$ cat src/rtl/div_clock_monitor_pkg.sv
// Shared types and defaults for the divided-clock monitor.
package div_clock_monitor_pkg;

    localparam int DEF_CNT_W   = 16;
    localparam int DEF_TIMEOUT = 1000;

    // Measurement FSM states.
    typedef enum logic [1:0] {
        IDLE      = 2'd0,
        ARM       = 2'd1,
        MEAS_HIGH = 2'd2,
        MEAS_LOW  = 2'd3
    } mon_state_e;

    // One completed measurement at the default counter width.
    typedef struct packed {
        logic [DEF_CNT_W-1:0] period;
        logic [DEF_CNT_W-1:0] high_time;
    } meas_result_t;

endpackage

$ cat src/rtl/div_clock_monitor_edge_detect.sv
// Rising/falling edge detector for a signal already registered in the clk domain.
module div_edge_detect (
    input  logic clk_i,
    input  logic rst_ni,
    input  logic sig_i,
    output logic rise_o,
    output logic fall_o
);

    logic sig_q;

    // One-cycle history of the observed signal, sampled every cycle.
    always_ff @(posedge clk_i) begin
        if (!rst_ni) begin
            sig_q <= 1'b0;
        end else begin
            sig_q <= sig_i;
        end
    end

    assign rise_o = sig_i & ~sig_q;
    assign fall_o = ~sig_i & sig_q;

endmodule

$ cat src/rtl/div_clock_monitor.sv
// Measures period and high time of a divided clock in clk_in cycles and
// flags a divided clock that has stopped toggling.
//
// Result handshake: a result is transferred on every rising clk_in edge where
// meas_valid and meas_ready are both 1. meas_valid stays high until that
// transfer, and period/high_time are held stable while meas_valid=1 and
// meas_ready=0. A result completing while the held one is not being taken
// is dropped and sets the sticky overrun flag.
module div_clock_monitor
    import div_clock_monitor_pkg::*;
#(
    parameter int CNT_W   = DEF_CNT_W,
    parameter int TIMEOUT = DEF_TIMEOUT
) (
    input  logic             clk_in,
    input  logic             rst_n,
    input  logic             enable,
    input  logic             div_clk,
    input  logic             meas_ready,
    output logic             meas_valid,
    output logic [CNT_W-1:0] period,
    output logic [CNT_W-1:0] high_time,
    output logic             stuck,
    output logic             overrun,
    output mon_state_e       state_o
);

    localparam logic [CNT_W-1:0] TIMEOUT_C = CNT_W'(TIMEOUT);
    localparam logic [CNT_W-1:0] CNT_MAX   = '1;
    localparam logic [CNT_W-1:0] CNT_ONE   = CNT_W'(1);

    mon_state_e       state_q, state_d;
    logic [CNT_W-1:0] cnt_q, cnt_d;
    logic [CNT_W-1:0] hi_cap_q, hi_cap_d;
    logic [CNT_W-1:0] period_q, period_d;
    logic [CNT_W-1:0] high_q, high_d;
    logic             valid_q, valid_d;
    logic             stuck_q, stuck_d;
    logic             overrun_q, overrun_d;

    logic rise, fall;
    logic complete, timeout;

    div_edge_detect u_edge (
        .clk_i  (clk_in),
        .rst_ni (rst_n),
        .sig_i  (div_clk),
        .rise_o (rise),
        .fall_o (fall)
    );

    // FSM and cycle counter next state; enable low overrides everything.
    always_comb begin
        state_d  = state_q;
        cnt_d    = cnt_q;
        hi_cap_d = hi_cap_q;
        complete = 1'b0;
        timeout  = 1'b0;

        if (rise) begin
            cnt_d = CNT_ONE;
        end else if ((state_q == MEAS_HIGH || state_q == MEAS_LOW) && cnt_q != CNT_MAX) begin
            cnt_d = cnt_q + CNT_ONE;
        end

        case (state_q)
            IDLE: begin
                state_d = ARM;
            end
            ARM: begin
                // The partial period in flight at arm time is never reported.
                if (rise) begin
                    state_d = MEAS_HIGH;
                end
            end
            MEAS_HIGH: begin
                if (fall) begin
                    hi_cap_d = cnt_q;
                    state_d  = MEAS_LOW;
                end else if (cnt_q == TIMEOUT_C) begin
                    timeout = 1'b1;
                    state_d = ARM;
                end
            end
            MEAS_LOW: begin
                if (rise) begin
                    complete = 1'b1;
                    state_d  = MEAS_HIGH;
                end else if (cnt_q == TIMEOUT_C) begin
                    timeout = 1'b1;
                    state_d = ARM;
                end
            end
            default: begin
                state_d = IDLE;
            end
        endcase

        if (!enable) begin
            state_d  = IDLE;
            cnt_d    = '0;
            hi_cap_d = '0;
            complete = 1'b0;
            timeout  = 1'b0;
        end
    end

    // Output register, handshake and status flag next state.
    always_comb begin
        period_d  = period_q;
        high_d    = high_q;
        valid_d   = valid_q;
        stuck_d   = stuck_q;
        overrun_d = overrun_q;

        if (complete) begin
            if (!valid_q || meas_ready) begin
                period_d = cnt_q;
                high_d   = hi_cap_q;
                valid_d  = 1'b1;
            end else begin
                overrun_d = 1'b1;
            end
        end else if (valid_q && meas_ready) begin
            valid_d = 1'b0;
        end

        if (timeout) begin
            stuck_d = 1'b1;
        end else if (rise) begin
            stuck_d = 1'b0;
        end

        // Disabling discards status but keeps the last reported values.
        if (!enable) begin
            valid_d   = 1'b0;
            stuck_d   = 1'b0;
            overrun_d = 1'b0;
        end
    end

    // State, counter and result registers with synchronous reset.
    always_ff @(posedge clk_in) begin
        if (!rst_n) begin
            state_q   <= IDLE;
            cnt_q     <= '0;
            hi_cap_q  <= '0;
            period_q  <= '0;
            high_q    <= '0;
            valid_q   <= 1'b0;
            stuck_q   <= 1'b0;
            overrun_q <= 1'b0;
        end else begin
            state_q   <= state_d;
            cnt_q     <= cnt_d;
            hi_cap_q  <= hi_cap_d;
            period_q  <= period_d;
            high_q    <= high_d;
            valid_q   <= valid_d;
            stuck_q   <= stuck_d;
            overrun_q <= overrun_d;
        end
    end

    assign meas_valid = valid_q;
    assign period     = period_q;
    assign high_time  = high_q;
    assign stuck      = stuck_q;
    assign overrun    = overrun_q;
    assign state_o    = state_q;

endmodule

$ cat config.mk
export PLATFORM = asap7
export DESIGN_NAME = div_clock_monitor
export DESIGN_NICKNAME = d
export VERILOG_FILES = /design/src/rtl/div_clock_monitor_pkg.sv /design/src/rtl/div_clock_monitor_edge_detect.sv /design/src/rtl/div_clock_monitor.sv
export SDC_FILE = /design/constraint.sdc
export NUM_CORES = 1
export LEC_CHECK = 0
export BUFFER_PORTS_ARGS = -buffer_cell BUFx4_ASAP7_75t_R
export CORE_MARGIN = 1.5
export CORE_UTILIZATION = 59
export CORNER = WC
export CTS_CLUSTER_SIZE = 10
export DETAILED_ROUTE_END_ITERATION = 7
export PLACE_DENSITY = 0.93
export SETUP_SLACK_MARGIN = 15.0
export SYNTH_ARGS = -nofsm -noshare
export SYNTH_HDL_FRONTEND = slang
export SYNTH_SLANG_ARGS = --single-unit
$ cat constraint.sdc
# times in ps, capacitances in fF
create_clock -name clk_in -period 570 [get_ports clk_in]
set_input_delay 57 -clock clk_in [delete_from_list [all_inputs] [get_ports clk_in]]
set_output_delay 57 -clock clk_in [all_outputs]
set_load 2 [all_outputs]
==> reports/results.txt, run 1 <==
Vias in the first global route: 2,677
Layout Skew: 9.983 ps
Number of nets in the layout: 385
Mapped Area: 50.43 um2
Routed vias/inst: 6.340
Data arrival time of the worst path: 511 ps
First-pass GRT wire length: 1.190 mm
DIE WIDTH: 12.25 um
WS Path Type: register to register
# H-tree levels: 3
Most instantiated cells after synthesis: 70 x DFFHQNx1, 70 x INVx1, 53 x NAND2x1
Routability-driven placement congestion ratio: 0.5106
Worst hold slack: 12.93 ps
HPWL Detailed: 509.7 um
TritonCTS clock tree: built
Final period util: 77.48%
DRT iter0 DRCs: 112
Worst setup margin: 128.4 ps
Worst-path fanout max: 8
HP Class: input pin to register
Synth Net Count: 399
Avg WL per Cell: 1.558 um
Yosys warns: 1
Io pins: 42
Synth unique cells: 27
Final wirelength: 701 um
Type of origin of the critical path: register
Placed Cells: 434
Remaining DRCs: 0
Post-Syn Instances: 394
Buf/Inv on CP: 0
Critical Path Sink Type: register
Critical Path, Cell by Cell: OR3x1 > OR3x1 > OR4x1 > NAND2x1 > AND3x2
Clock Path Buffers: 2
CP dominant cell by count: OR3x1
Ant. Diodes: 0
Pwr per Cell Area: 3734 nW/um2
Final count of hold timing violations: 0
Top FF cell, synth: DFFHQNx1
# port buffers: 41
CP top delay family: simple AND/OR/NAND/NOR gates
Status: finished clean
Num Clock Sinks: 70
Syn avg cell area: 0.1280 um2
Fmax: 2.264 GHz
RSZ-0062 raised after global routing: no
Worst VDD drop: 0.001532 V
Max Cap Violations: 0
Synth top area share: 40.47%
Synth async-reset ratio: 0%
Number of nets with antenna violations after routing: 0
Final TNS setup: 0 ps
Clk slew on worst S/H paths: 55 ps
Post-layout instance area: 50.32 um2
Core Area: 81.79 um2
Initial cell density of the core: 61.66%
Leak: 769.6 nW
Die footprint: 149.9 um2
Layout cell share with drive strength beyond 1: 35.16%
Final Critical Period: 441.6 ps
Rows: 33
Post-CTS setup repair buffer count: 0
Synth-to-layout area growth: -0.2308%
Post-synth top area cell: DFFHQNx1
Post-synthesis sequential area ratio: 40.47%
Non-Filler Instances: 450
Total grt overflow: 0
Drt first pass iters: 6
Clk Latency, worst-skew pair: 96 ps
Inserted Clock Buffers: 9
Root Driver: BUFx2
Synth area leaders: DFFHQNx1 40%, OA211x2 12%, BUFx6f 11%, NAND2x1 9.2%, INVx1 6.1%
Worst Path Required: 639 ps
Worst Tran Pin Value: 207.1 ps
Crit path largest cell delay: 113 ps
Largest net degree at the start of global routing: 65
Height of the die: 12.25 um
Rel. slew slack: 35.28%
Post-Place Setup Slack: 149.0 ps
Max-slew violation count: 0
Final setup vio count: 0
DP Area: 48.83 um2
DR vias: 2,853
Tot GR Track Use: 5.905%
Crit-path slowest cell: DFFHQNx1
Number of synthesized register bits: 70
## timing repair
item | CTS | global route
resized for setup | 0 | 0
hold buffers | 0 | 1
endpoints found under the hold margin | 0 | 1
## sequential cells by signal, indices dropped and copies added (netlist names)
name / cells
u_edge.sig_q: 1
stuck: 1
state_o: 2
high_time: 16
period: 16
meas_valid: 1
cnt_q: 16
overrun: 1
hi_cap_q: 16
## power by group
group	switching (W)	leakage [nW]	total (W)	internal [W]
logic	0.00000309	571	0.00000591	0.00000225
registers	0.000000590	176	0.000115	0.000114
clock network	0.0000401	22.6	0.0000672	0.0000270
total	0.0000438	770	0.000188	0.000143
## final timing paths
check	start	to	depth (start not counted)	slack, ps
max	cnt_q[1]	cnt_q[8]	5	128
min	meas_ready	meas_valid	3	13
max reg2reg	cnt_q[1]	cnt_q[8]	5	128
min reg2reg	cnt_q[15]	cnt_q[15]	1	90
## worst reg2reg max path: stages (launching register included)
cell and delay, ps:
DFFHQNx1 113, OR3x1 78, OR3x1 85, OR4x1 76, NAND2x1 21, AND3x2 44
## stage by stage
stage,power [W],utilization (%)
final,0.0001879,61.52
after global routing,0.0001925,61.52
after CTS,0.0001882,61.43
after detailed placement,0.0001256,59.70
after global placement,0.0001256,59.70
after floorplan,0.0001247,-
## cell families (layout without fill, tap and decap cells)
family,count (synthesis),after routing,share of synthesized area [%]
AOI/OAI and AO/OA,74,74,16.59
DFF,70,70,40.47
xor gates and xnor gates,3,3,0.9829
and+or+nand+nor,106,106,19.77
buffers and inverters,141,131,22.17
## per-layer routing
metal | track usage [%] | part of all wire, % | routed length, um | vias up
M7 | 0 | 0 | 0 | -
M3 | 11.52 | 48 | 339 | 181
M1 | - | - | - | 1192
M4 | 1.941 | 8.1 | 57 | 32
M2 | 13.67 | 40 | 280 | 1448
M5 | 1.588 | 3.3 | 23 | 0
M6 | 0 | 0 | 0 | 0
## placed cells by master, fill, tap and decap left out
cell       n
DFFHQNx1  70
BUFx2     11
AND5x2     1
XNOR2x1    1
AND4x1     3
OA21x2     6
INVx3      2
AND2x2     6
INVx5      3
OR2x2      4
NOR3x1     1
XNOR2x2    2
NOR2x1     5
OR4x1      6
NOR3x2     1
INVx4      1
AND3x2     2
OA211x2   52
BUFx4     41
AOI21x1    3
NAND2x1   53
AO21x1     6
OAI21x1    7
BUFx6f     1
AND5x1     2
AND3x1     6
BUFx10     2
INVx1     70
OR3x1     16
## layout make-up
class | instances | area [um2]
Clock buffer | 11 | 1.064
Clock inverter | 4 | 0.3499
Fill cell | 383 | 31.48
Inverter | 72 | 3.251
Multi-Input combinational cell | 183 | 18.84
Sequential cell | 70 | 20.41
Tap cell | 66 | 1.925
Timing Repair Buffer | 44 | 4.476
Power figures use the tool's default switching activity.
==> inputs of run 2 (changes only) <==
--- a/config.mk
+++ b/config.mk
@@ -5,13 +5,14 @@
 export SDC_FILE = /design/constraint.sdc
 export NUM_CORES = 1
 export LEC_CHECK = 0
+export ABC_AREA = 1
 export BUFFER_PORTS_ARGS = -buffer_cell BUFx4_ASAP7_75t_R
 export CORE_MARGIN = 1.5
-export CORE_UTILIZATION = 59
+export CORE_UTILIZATION = 53
 export CORNER = WC
 export CTS_CLUSTER_SIZE = 10
 export DETAILED_ROUTE_END_ITERATION = 7
-export PLACE_DENSITY = 0.93
+export PLACE_DENSITY = 0.89
 export SETUP_SLACK_MARGIN = 15.0
 export SYNTH_ARGS = -nofsm -noshare
 export SYNTH_HDL_FRONTEND = slang
==> constraint.sdc (replaced) <==
# times in ps, capacitances in fF
create_clock -name clk_in -period 380 [get_ports clk_in]
set_input_delay 38 -clock clk_in [delete_from_list [all_inputs] [get_ports clk_in]]
set_output_delay 38 -clock clk_in [all_outputs]
set_load 2 [all_outputs]
==> run 2 against run 1 <==
  * Cell count rose by 19%
  * Clock skew fell by 0.58 ps
  * Via count rose by 15%
  * Synthesized area fell by 2.4%
  * Critical path type unchanged
  * Sequential share of layout area fell by 5.9 points
  * Die area rose by 6.5%
  * Setup slack got worse by 120 ps
  * Sequential power rose by 50%
  * Critical endpoint is now period[0]
  * Highest routed layer unchanged
==> reports/results.txt, run 2 <==
Hold Crit Start: meas_ready
Final TNS setup: 0 ps (unchanged)
Most numerous cell in the Yosys netlist: INVx1
Worst hold slack: 11.60 ps (-1.328 ps)
WHS Path Cells: 4 (+1)
Max Cap Violations: 0 (unchanged)
Synth-to-layout area growth: 19.64%
# H-tree levels: 3 (unchanged)
Final count of hold timing violations: 0 (unchanged)
Status: finished clean
Avg WL per Cell: 1.618 um (+3.8%)
RR Startpoint: u_edge.sig_q
M3 wire length: 435 um (+28%)
Remaining DRCs: 0 (unchanged)
Die footprint: 159.6 um2 (+6.5%)
M4 wire len: 73 um (+28%)
Fmax: 2.713 GHz (+20%)
Wire length on M2: 330 um (+18%)
Clock Path Buffers: 2 (unchanged)
Io pins: 42 (unchanged)
First-pass GRT wire length: 1.459 mm (+23%)
Post-synthesis sequential area ratio: 41.48% (+1.0 points)
Yosys warns: 1 (unchanged)
Pwr per Cell Area: 5013 nW/um2 (+34%)
Most common cell after layout, fill and taps aside: INVx1
Layout cell share with drive strength beyond 1: 34.33% (-0.82 points)
Vias in the first global route: 3,124 (+17%)
Post-Place Setup Slack: 5.428 ps (-143.5 ps)
Crit-path slowest cell: DFFHQNx1
Post-layout instance area: 58.87 um2 (+17%)
FF-to-FF End: period[0]
Max-slew violation count: 0 (unchanged)
Number of synthesized register bits: 70 (unchanged)
Critical Path Sink Type: register
Worst-path fanout max: 7 (-1)
Final setup vio count: 0 (unchanged)
DIE WIDTH: 12.64 um (+3.2%)
Top FF cell, synth: DFFHQNx1
Routability-driven placement congestion ratio: 0.5339 (+4.6%)
RSZ-0062 raised after global routing: yes
Total grt overflow: 0 (unchanged)
Layout Skew: 9.402 ps (-0.5819 ps)
Drt first pass iters: 4 (-2)
Most instantiated cells after synthesis: 80 x INVx1, 70 x DFFHQNx1, 48 x AOI21x1
Routed vias/inst: 6.129 (-3.3%)
Core Area: 90.83 um2 (+11%)
Synth Net Count: 392 (-1.8%)
Ant. Diodes: 0 (unchanged)
CP top delay family: flip-flops
DP Area: 55.56 um2 (+14%)
CP dominant cell by count: OAI21x1
Number of nets with antenna violations after routing: 0 (unchanged)
Reg2reg path depth: 7 (+2)
Worst Path Required: 452 ps (-187 ps)
Number of nets in the layout: 466 (+21%)
Worst VDD drop: 0.001995 V (+30%)
Type of origin of the critical path: register
Final period util: 96.98% (+20 points)
Clk slew on worst S/H paths: 57 ps (+3 ps)
WS Path Type: register to register
Critical Path, Cell by Cell: NAND2x1 > NOR2x1 > AND3x2 > OAI21x1 > BUFx10 > OAI21x1 > AOI21x1
Data arrival time of the worst path: 441 ps (-70 ps)
Mapped Area: 49.21 um2 (-2.4%)
Top sig layer: M5
HPWL Detailed: 660.2 um (+30%)
# port buffers: 41 (unchanged)
Rows: 35 (+6.1%)
Root Driver: BUFx2
Worst Tran Pin Value: 151.5 ps (-55.64 ps)
Crit path largest cell delay: 96 ps (-17 ps)
HP Class: input pin to register
Final wirelength: 867 um (+24%)
TritonCTS clock tree: built
Syn avg cell area: 0.1272 um2 (-0.66%)
Worst setup margin: 11.46 ps (-116.9 ps)
DRT iter0 DRCs: 61 (-46%)
Fillers: 455 (+19%)
Num Clock Sinks: 70 (unchanged)
Rel. slew slack: 52.67% (+17 points)
Clk Latency, worst-skew pair: 97 ps (+2 ps)
Synth unique cells: 25 (-7.4%)
Power consumption: 0.0002951 W (+57%)
Height of the die: 12.64 um (+3.2%)
Flop2flop setup slack: 11 ps (-117 ps)
Post-Syn Instances: 387 (-1.8%)
Commonest non-fill, non-tap cells in the layout: 80 x INVx1, 70 x DFFHQNx1, 48 x AOI21x1
Inserted Clock Buffers: 9 (unchanged)
DR vias: 3,285 (+15%)
Initial cell density of the core: 54.17% (-7.5 points)
Synth area leaders: DFFHQNx1 41%, AOI21x1 11%, OAI21x1 10%, OA21x2 7.7%, INVx1 7.1%
Final Critical Period: 368.5 ps (-73.08 ps)
Tot GR Track Use: 6.967% (+1.1 points)
Worst Hold Endpoint: meas_valid
Buf/Inv on CP: 1 (+1)
Post-synth top area cell: DFFHQNx1
Synth top area share: 41.48% (+1.0 points)
Largest net degree at the start of global routing: 34 (-48%)
Synth async-reset ratio: 0% (unchanged)
Leak: 854.6 nW (+11%)
-- run 2: cell types whose count changed in the layout (fill, tap and decap cells not counted), sizes merged, moves of 4 or more --
cell,delta
BUF,+38
NOR2,+22
OAI21,+36
OA211,-52
NAND3,+7
OA21,+31
OR4,-6
OR2,-4
AND2,+4
AOI21,+45
INV,+12
OR3,-16
NAND2,-28
-- run 2: kinds of logic after synthesis --
| group | after synthesis | share of synthesized area (%) |
|---|---|---|
| and+or+nand+nor | 80 | 16.39 |
| xor gates and xnor gates | 3 | 0.9778 |
| AOI/OAI and AO/OA | 132 | 30.07 |
| DFF | 70 | 41.48 |
| buffers and inverters | 102 | 11.08 |
-- run 2: worst max path at each step --
stage                  from             to  slack (ps)  cells past startpoint
2_1_floorplan      cnt_q[0]      cnt_q[12]          -2                      7
3_3_place_gp       cnt_q[1]      cnt_q[14]          14                      7
3_5_place_dp       cnt_q[1]      cnt_q[14]           5                      7
4_1_cts        u_edge.sig_q      period[0]          16                      7
5_1_grt        u_edge.sig_q  high_time[12]          -5                      7
6_report       u_edge.sig_q      period[0]          11                      7
-- run 2: report_power, final --
group / switching, W / internal [W]
clock: 0.0000614 / 0.0000437
sequential: 0.000000507 / 0.000171
combinational: 0.0000106 / 0.00000710
-- run 2: repair_timing --
item,4_1_cts,5_1_grt
gates cloned,2,0
pin swaps,1,5
gates resized for setup,12,6
setup buffers,7,6
hold endpoints to repair,2,1
hold buffers,2,1
setup endpoints to repair,46,59
-- run 2: final cells by class --
type	count	area, um2	share of cell area [%]
clock buffer	12	1.181	2.006
sequential	70	20.41	34.67
tap	70	2.041	3.467
timing repair buffer	81	7.698	13.08
inverter	84	3.747	6.365
multi-input combinational	215	23.47	39.87
clock inverter	4	0.3208	0.5448
-- run 2: per-layer routing --
| layer | GRT usage (%) | vias to the layer above |
|---|---|---|
| M6 | 0 | 0 |
| M1 | - | 1364 |
| M2 | 15.58 | 1731 |
| M4 | 1.989 | 36 |
| M3 | 13.84 | 154 |
| M7 | 0 | - |
| M5 | 2.501 | 0 |
-- run 2: tightest hold or removal path: stages --
cell and delay [ps]:
BUFx2 19, BUFx4 32, NOR2x1 15, OA21x2 35
-- run 2: per-stage QoR --
step / instances / util, %
2_1_floorplan: 387 / -
3_3_place_gp: 502 / 61.17
3_5_place_dp: 502 / 61.17
4_1_cts: 529 / 64.09
5_1_grt: 536 / 64.82
6_report: 536 / 64.82
==> inputs of run 3 (changes only) <==
--- a/config.mk
+++ b/config.mk
@@ -5,7 +5,6 @@
 export SDC_FILE = /design/constraint.sdc
 export NUM_CORES = 1
 export LEC_CHECK = 0
-export ABC_AREA = 1
 export BUFFER_PORTS_ARGS = -buffer_cell BUFx4_ASAP7_75t_R
 export CORE_MARGIN = 1.5
 export CORE_UTILIZATION = 53
==> run 3 against run 2 <==
  * The run now ends with setup timing unresolved
  * Global-route usage is 0.72 points lower
  * Cell count down 3.4%
  * Setup slack got worse by 28 ps
  * Via count increased by 0.15%
  * Flip-flop and latch count is the same
  * Clock power rose by 14%
  * Clock-buffer cell count shrank 1
  * Combinational power fell by 40%
  * Die area rose by 1.9%
  * Clock skew is 0.40 ps higher
  * Sequential share of layout area increased by 1.4 points
  * Maximum frequency fell by 7.1%
  * Critical endpoint is now cnt_q[9]
==> reports/results.txt, run 3 (synthesized netlist as in run 1, its figures left out) <==
Status: finished with violations
Violated checks: setup timing
Max-slew violation count: 0 (unchanged)
Hold Crit Start: meas_ready
Final setup vio count: 25 (+25)
Commonest non-fill, non-tap cells in the layout: 70 x INVx1, 70 x DFFHQNx1, 54 x BUFx2
Drt first pass iters: 3 (-1)
CP dominant cell by count: OR3x1
CP top delay family: simple AND/OR/NAND/NOR gates
DR vias: 3,290 (+0.15%)
Placed Cells: 467 (-7.0%)
Avg WL per Cell: 1.683 um (+4.1%)
Non-Filler Instances: 518 (-3.4%)
Core Area: 91.85 um2 (+1.1%)
RR Startpoint: cnt_q[4]
Crit-path slowest cell: DFFHQNx1
WS Path Type: register to register
Fillers: 401 (-12%)
Post-layout instance area: 56.59 um2 (-3.9%)
Rel. slew slack: 57.38% (+4.7 points)
Height of the die: 12.75 um (+0.94%)
Multi-input logic area: 19.11 um2 (-19%)
Final count of hold timing violations: 0 (unchanged)
Worst Tran Pin Value: 136.4 ps (-15.09 ps)
Worst VDD drop: 0.002647 V (+33%)
Fmax: 2.521 GHz (-7.1%)
WHS Path Cells: 4 (unchanged)
Register area: 20.41 um2 (unchanged)
Critical Path Source: cnt_q[4]
Instance count on the critical path: 6 (-1)
Root Driver: BUFx2
Clk slew on worst S/H paths: 60 ps (+3 ps)
Clock Path Buffers: 2 (unchanged)
Die footprint: 162.7 um2 (+1.9%)
DP Area: 51.37 um2 (-7.6%)
Worst Path Required: 455 ps (+3 ps)
Worst-path fanout max: 6 (-1)
Buf/Inv on CP: 1 (unchanged)
Type of origin of the critical path: register
Largest net degree at the start of global routing: 36 (+5.9%)
Data arrival time of the worst path: 472 ps (+31 ps)
Leak: 924.8 nW (+8.2%)
Critical Path Sink Type: register
Layout Skew: 9.805 ps (+0.4038 ps)
Vias in the first global route: 2,996 (-4.1%)
RSZ-0062 raised after global routing: yes
Max Cap Violations: 0 (unchanged)
Final Critical Period: 396.7 ps (+28.16 ps)
HPWL Detailed: 569 um (-14%)
Worst setup margin: -16.70 ps (-28.16 ps)
Routed vias/inst: 6.351 (+3.6%)
Tot GR Track Use: 6.252% (-0.72 points)
Critical Path, Cell by Cell: OR3x1 > OR3x2 > BUFx3 > OR3x1 > NAND2x1 > AND3x1
DIE WIDTH: 12.75 um (+0.94%)
HP Class: input pin to register
Routability-driven placement congestion ratio: 0.5179 (-3.0%)
Inserted Clock Buffers: 9 (unchanged)
Rows: 35 (unchanged)
Synth-to-layout area growth: 12.20%
# port buffers: 41 (unchanged)
M4 wire len: 82 um (+12%)
Number of nets with antenna violations after routing: 0 (unchanged)
# H-tree levels: 3 (unchanged)
Io pins: 42 (unchanged)
Clk Latency, worst-skew pair: 98 ps (about the same)
TritonCTS clock tree: built
Layout cell share with drive strength beyond 1: 45.98% (+12 points)
Remaining DRCs: 0 (unchanged)
Wire length on M2: 314 um (-4.8%)
Pwr per Cell Area: 5350 nW/um2 (+6.7%)
Final wirelength: 872 um (+0.58%)
Initial cell density of the core: 54.90% (+0.73 points)
First-pass GRT wire length: 1.349 mm (-7.5%)
Num Clock Sinks: 70 (unchanged)
Total grt overflow: 0 (unchanged)
Ant. Diodes: 0 (unchanged)
DRT iter0 DRCs: 67 (+9.8%)
Crit path largest cell delay: 92 ps (-4 ps)
Reg2reg path depth: 6 (-1)
Number of nets in the layout: 448 (-3.9%)
Final period util: 104.4% (+7.4 points)
M3 wire length: 442 um (+1.6%)
==> run 3: changes by cell type in the layout (fill, tap and decap cells not counted), sizes merged, moves of 6 or more <==
| cell | change |
|---|---|
| NAND2 | +28 |
| OA211 | +52 |
| NAND3 | -7 |
| AOI21 | -45 |
| NOR2 | -22 |
| OAI21 | -36 |
| OA21 | -31 |
| OR4 | +6 |
| OR3 | +16 |
| BUF | +25 |
| INV | -11 |
==> run 3: final timing paths <==
kind           endpoint  slack [ps]
min reg2reg   cnt_q[15]          93
max reg2reg    cnt_q[9]         -17
min          meas_valid          13
max            cnt_q[9]         -17
==> run 3: stage by stage <==
step           hold WS, ps  total power, W  setup TNS (ps)  utilization, %  setup WS [ps]
5_1_grt              4.107       0.0003090          -385.0           61.60         -20.76
3_3_place_gp         89.98       0.0001887          -119.0           55.92         -6.924
6_report             13.13       0.0003028          -130.6           61.60         -16.70
2_1_floorplan        48.94       0.0001866           -1338               -         -42.46
3_5_place_dp         90.25       0.0001888          -143.0           55.92         -9.148
4_1_cts              3.803       0.0003024          -14.82           60.22         -6.486
==> run 3: cell type report <==
cell class              count  share of cell area (%)
repair buffers            107                   17.70
inverters                  72                   5.746
clock inverters             5                  0.7988
multi-input cells         183                   33.78
well taps                  70                   3.607
flip-flops and latches     70                   36.07
clock buffers              11                   2.293
==> run 3: worst register-to-register path, stage delays in order (launching register included) <==
cell      delay [ps]
DFFHQNx1          92
OR3x1             62
OR3x2             73
BUFx3             36
OR3x1             51
NAND2x1           23
AND3x1            38
==> run 3: power breakdown <==
| part | leakage, nW | internal [W] | switching, W |
|---|---|---|---|
| sequential | 176 | 0.000171 | 0.000000657 |
| clock | 30.1 | 0.0000540 | 0.0000658 |
| combinational | 719 | 0.00000475 | 0.00000553 |
| total | 925 | 0.000230 | 0.0000720 |
==> run 3: per-layer routing <==
layer | part of all wire, % | GRT usage (%)
M6 | 0 | 0
M4 | 9.4 | 2.443
M7 | 0 | 0
M2 | 36 | 13.20
M3 | 51 | 12.85
M5 | 3.7 | 1.964
==> run 3: timing repair <==
item	in CTS	in global routing
endpoints found under the hold margin	3	1
gates resized for setup	12	17
setup buffers	18	13
setup endpoints to repair	61	65
gates cloned	1	1
hold buffers	4	1
pin swaps	12	25
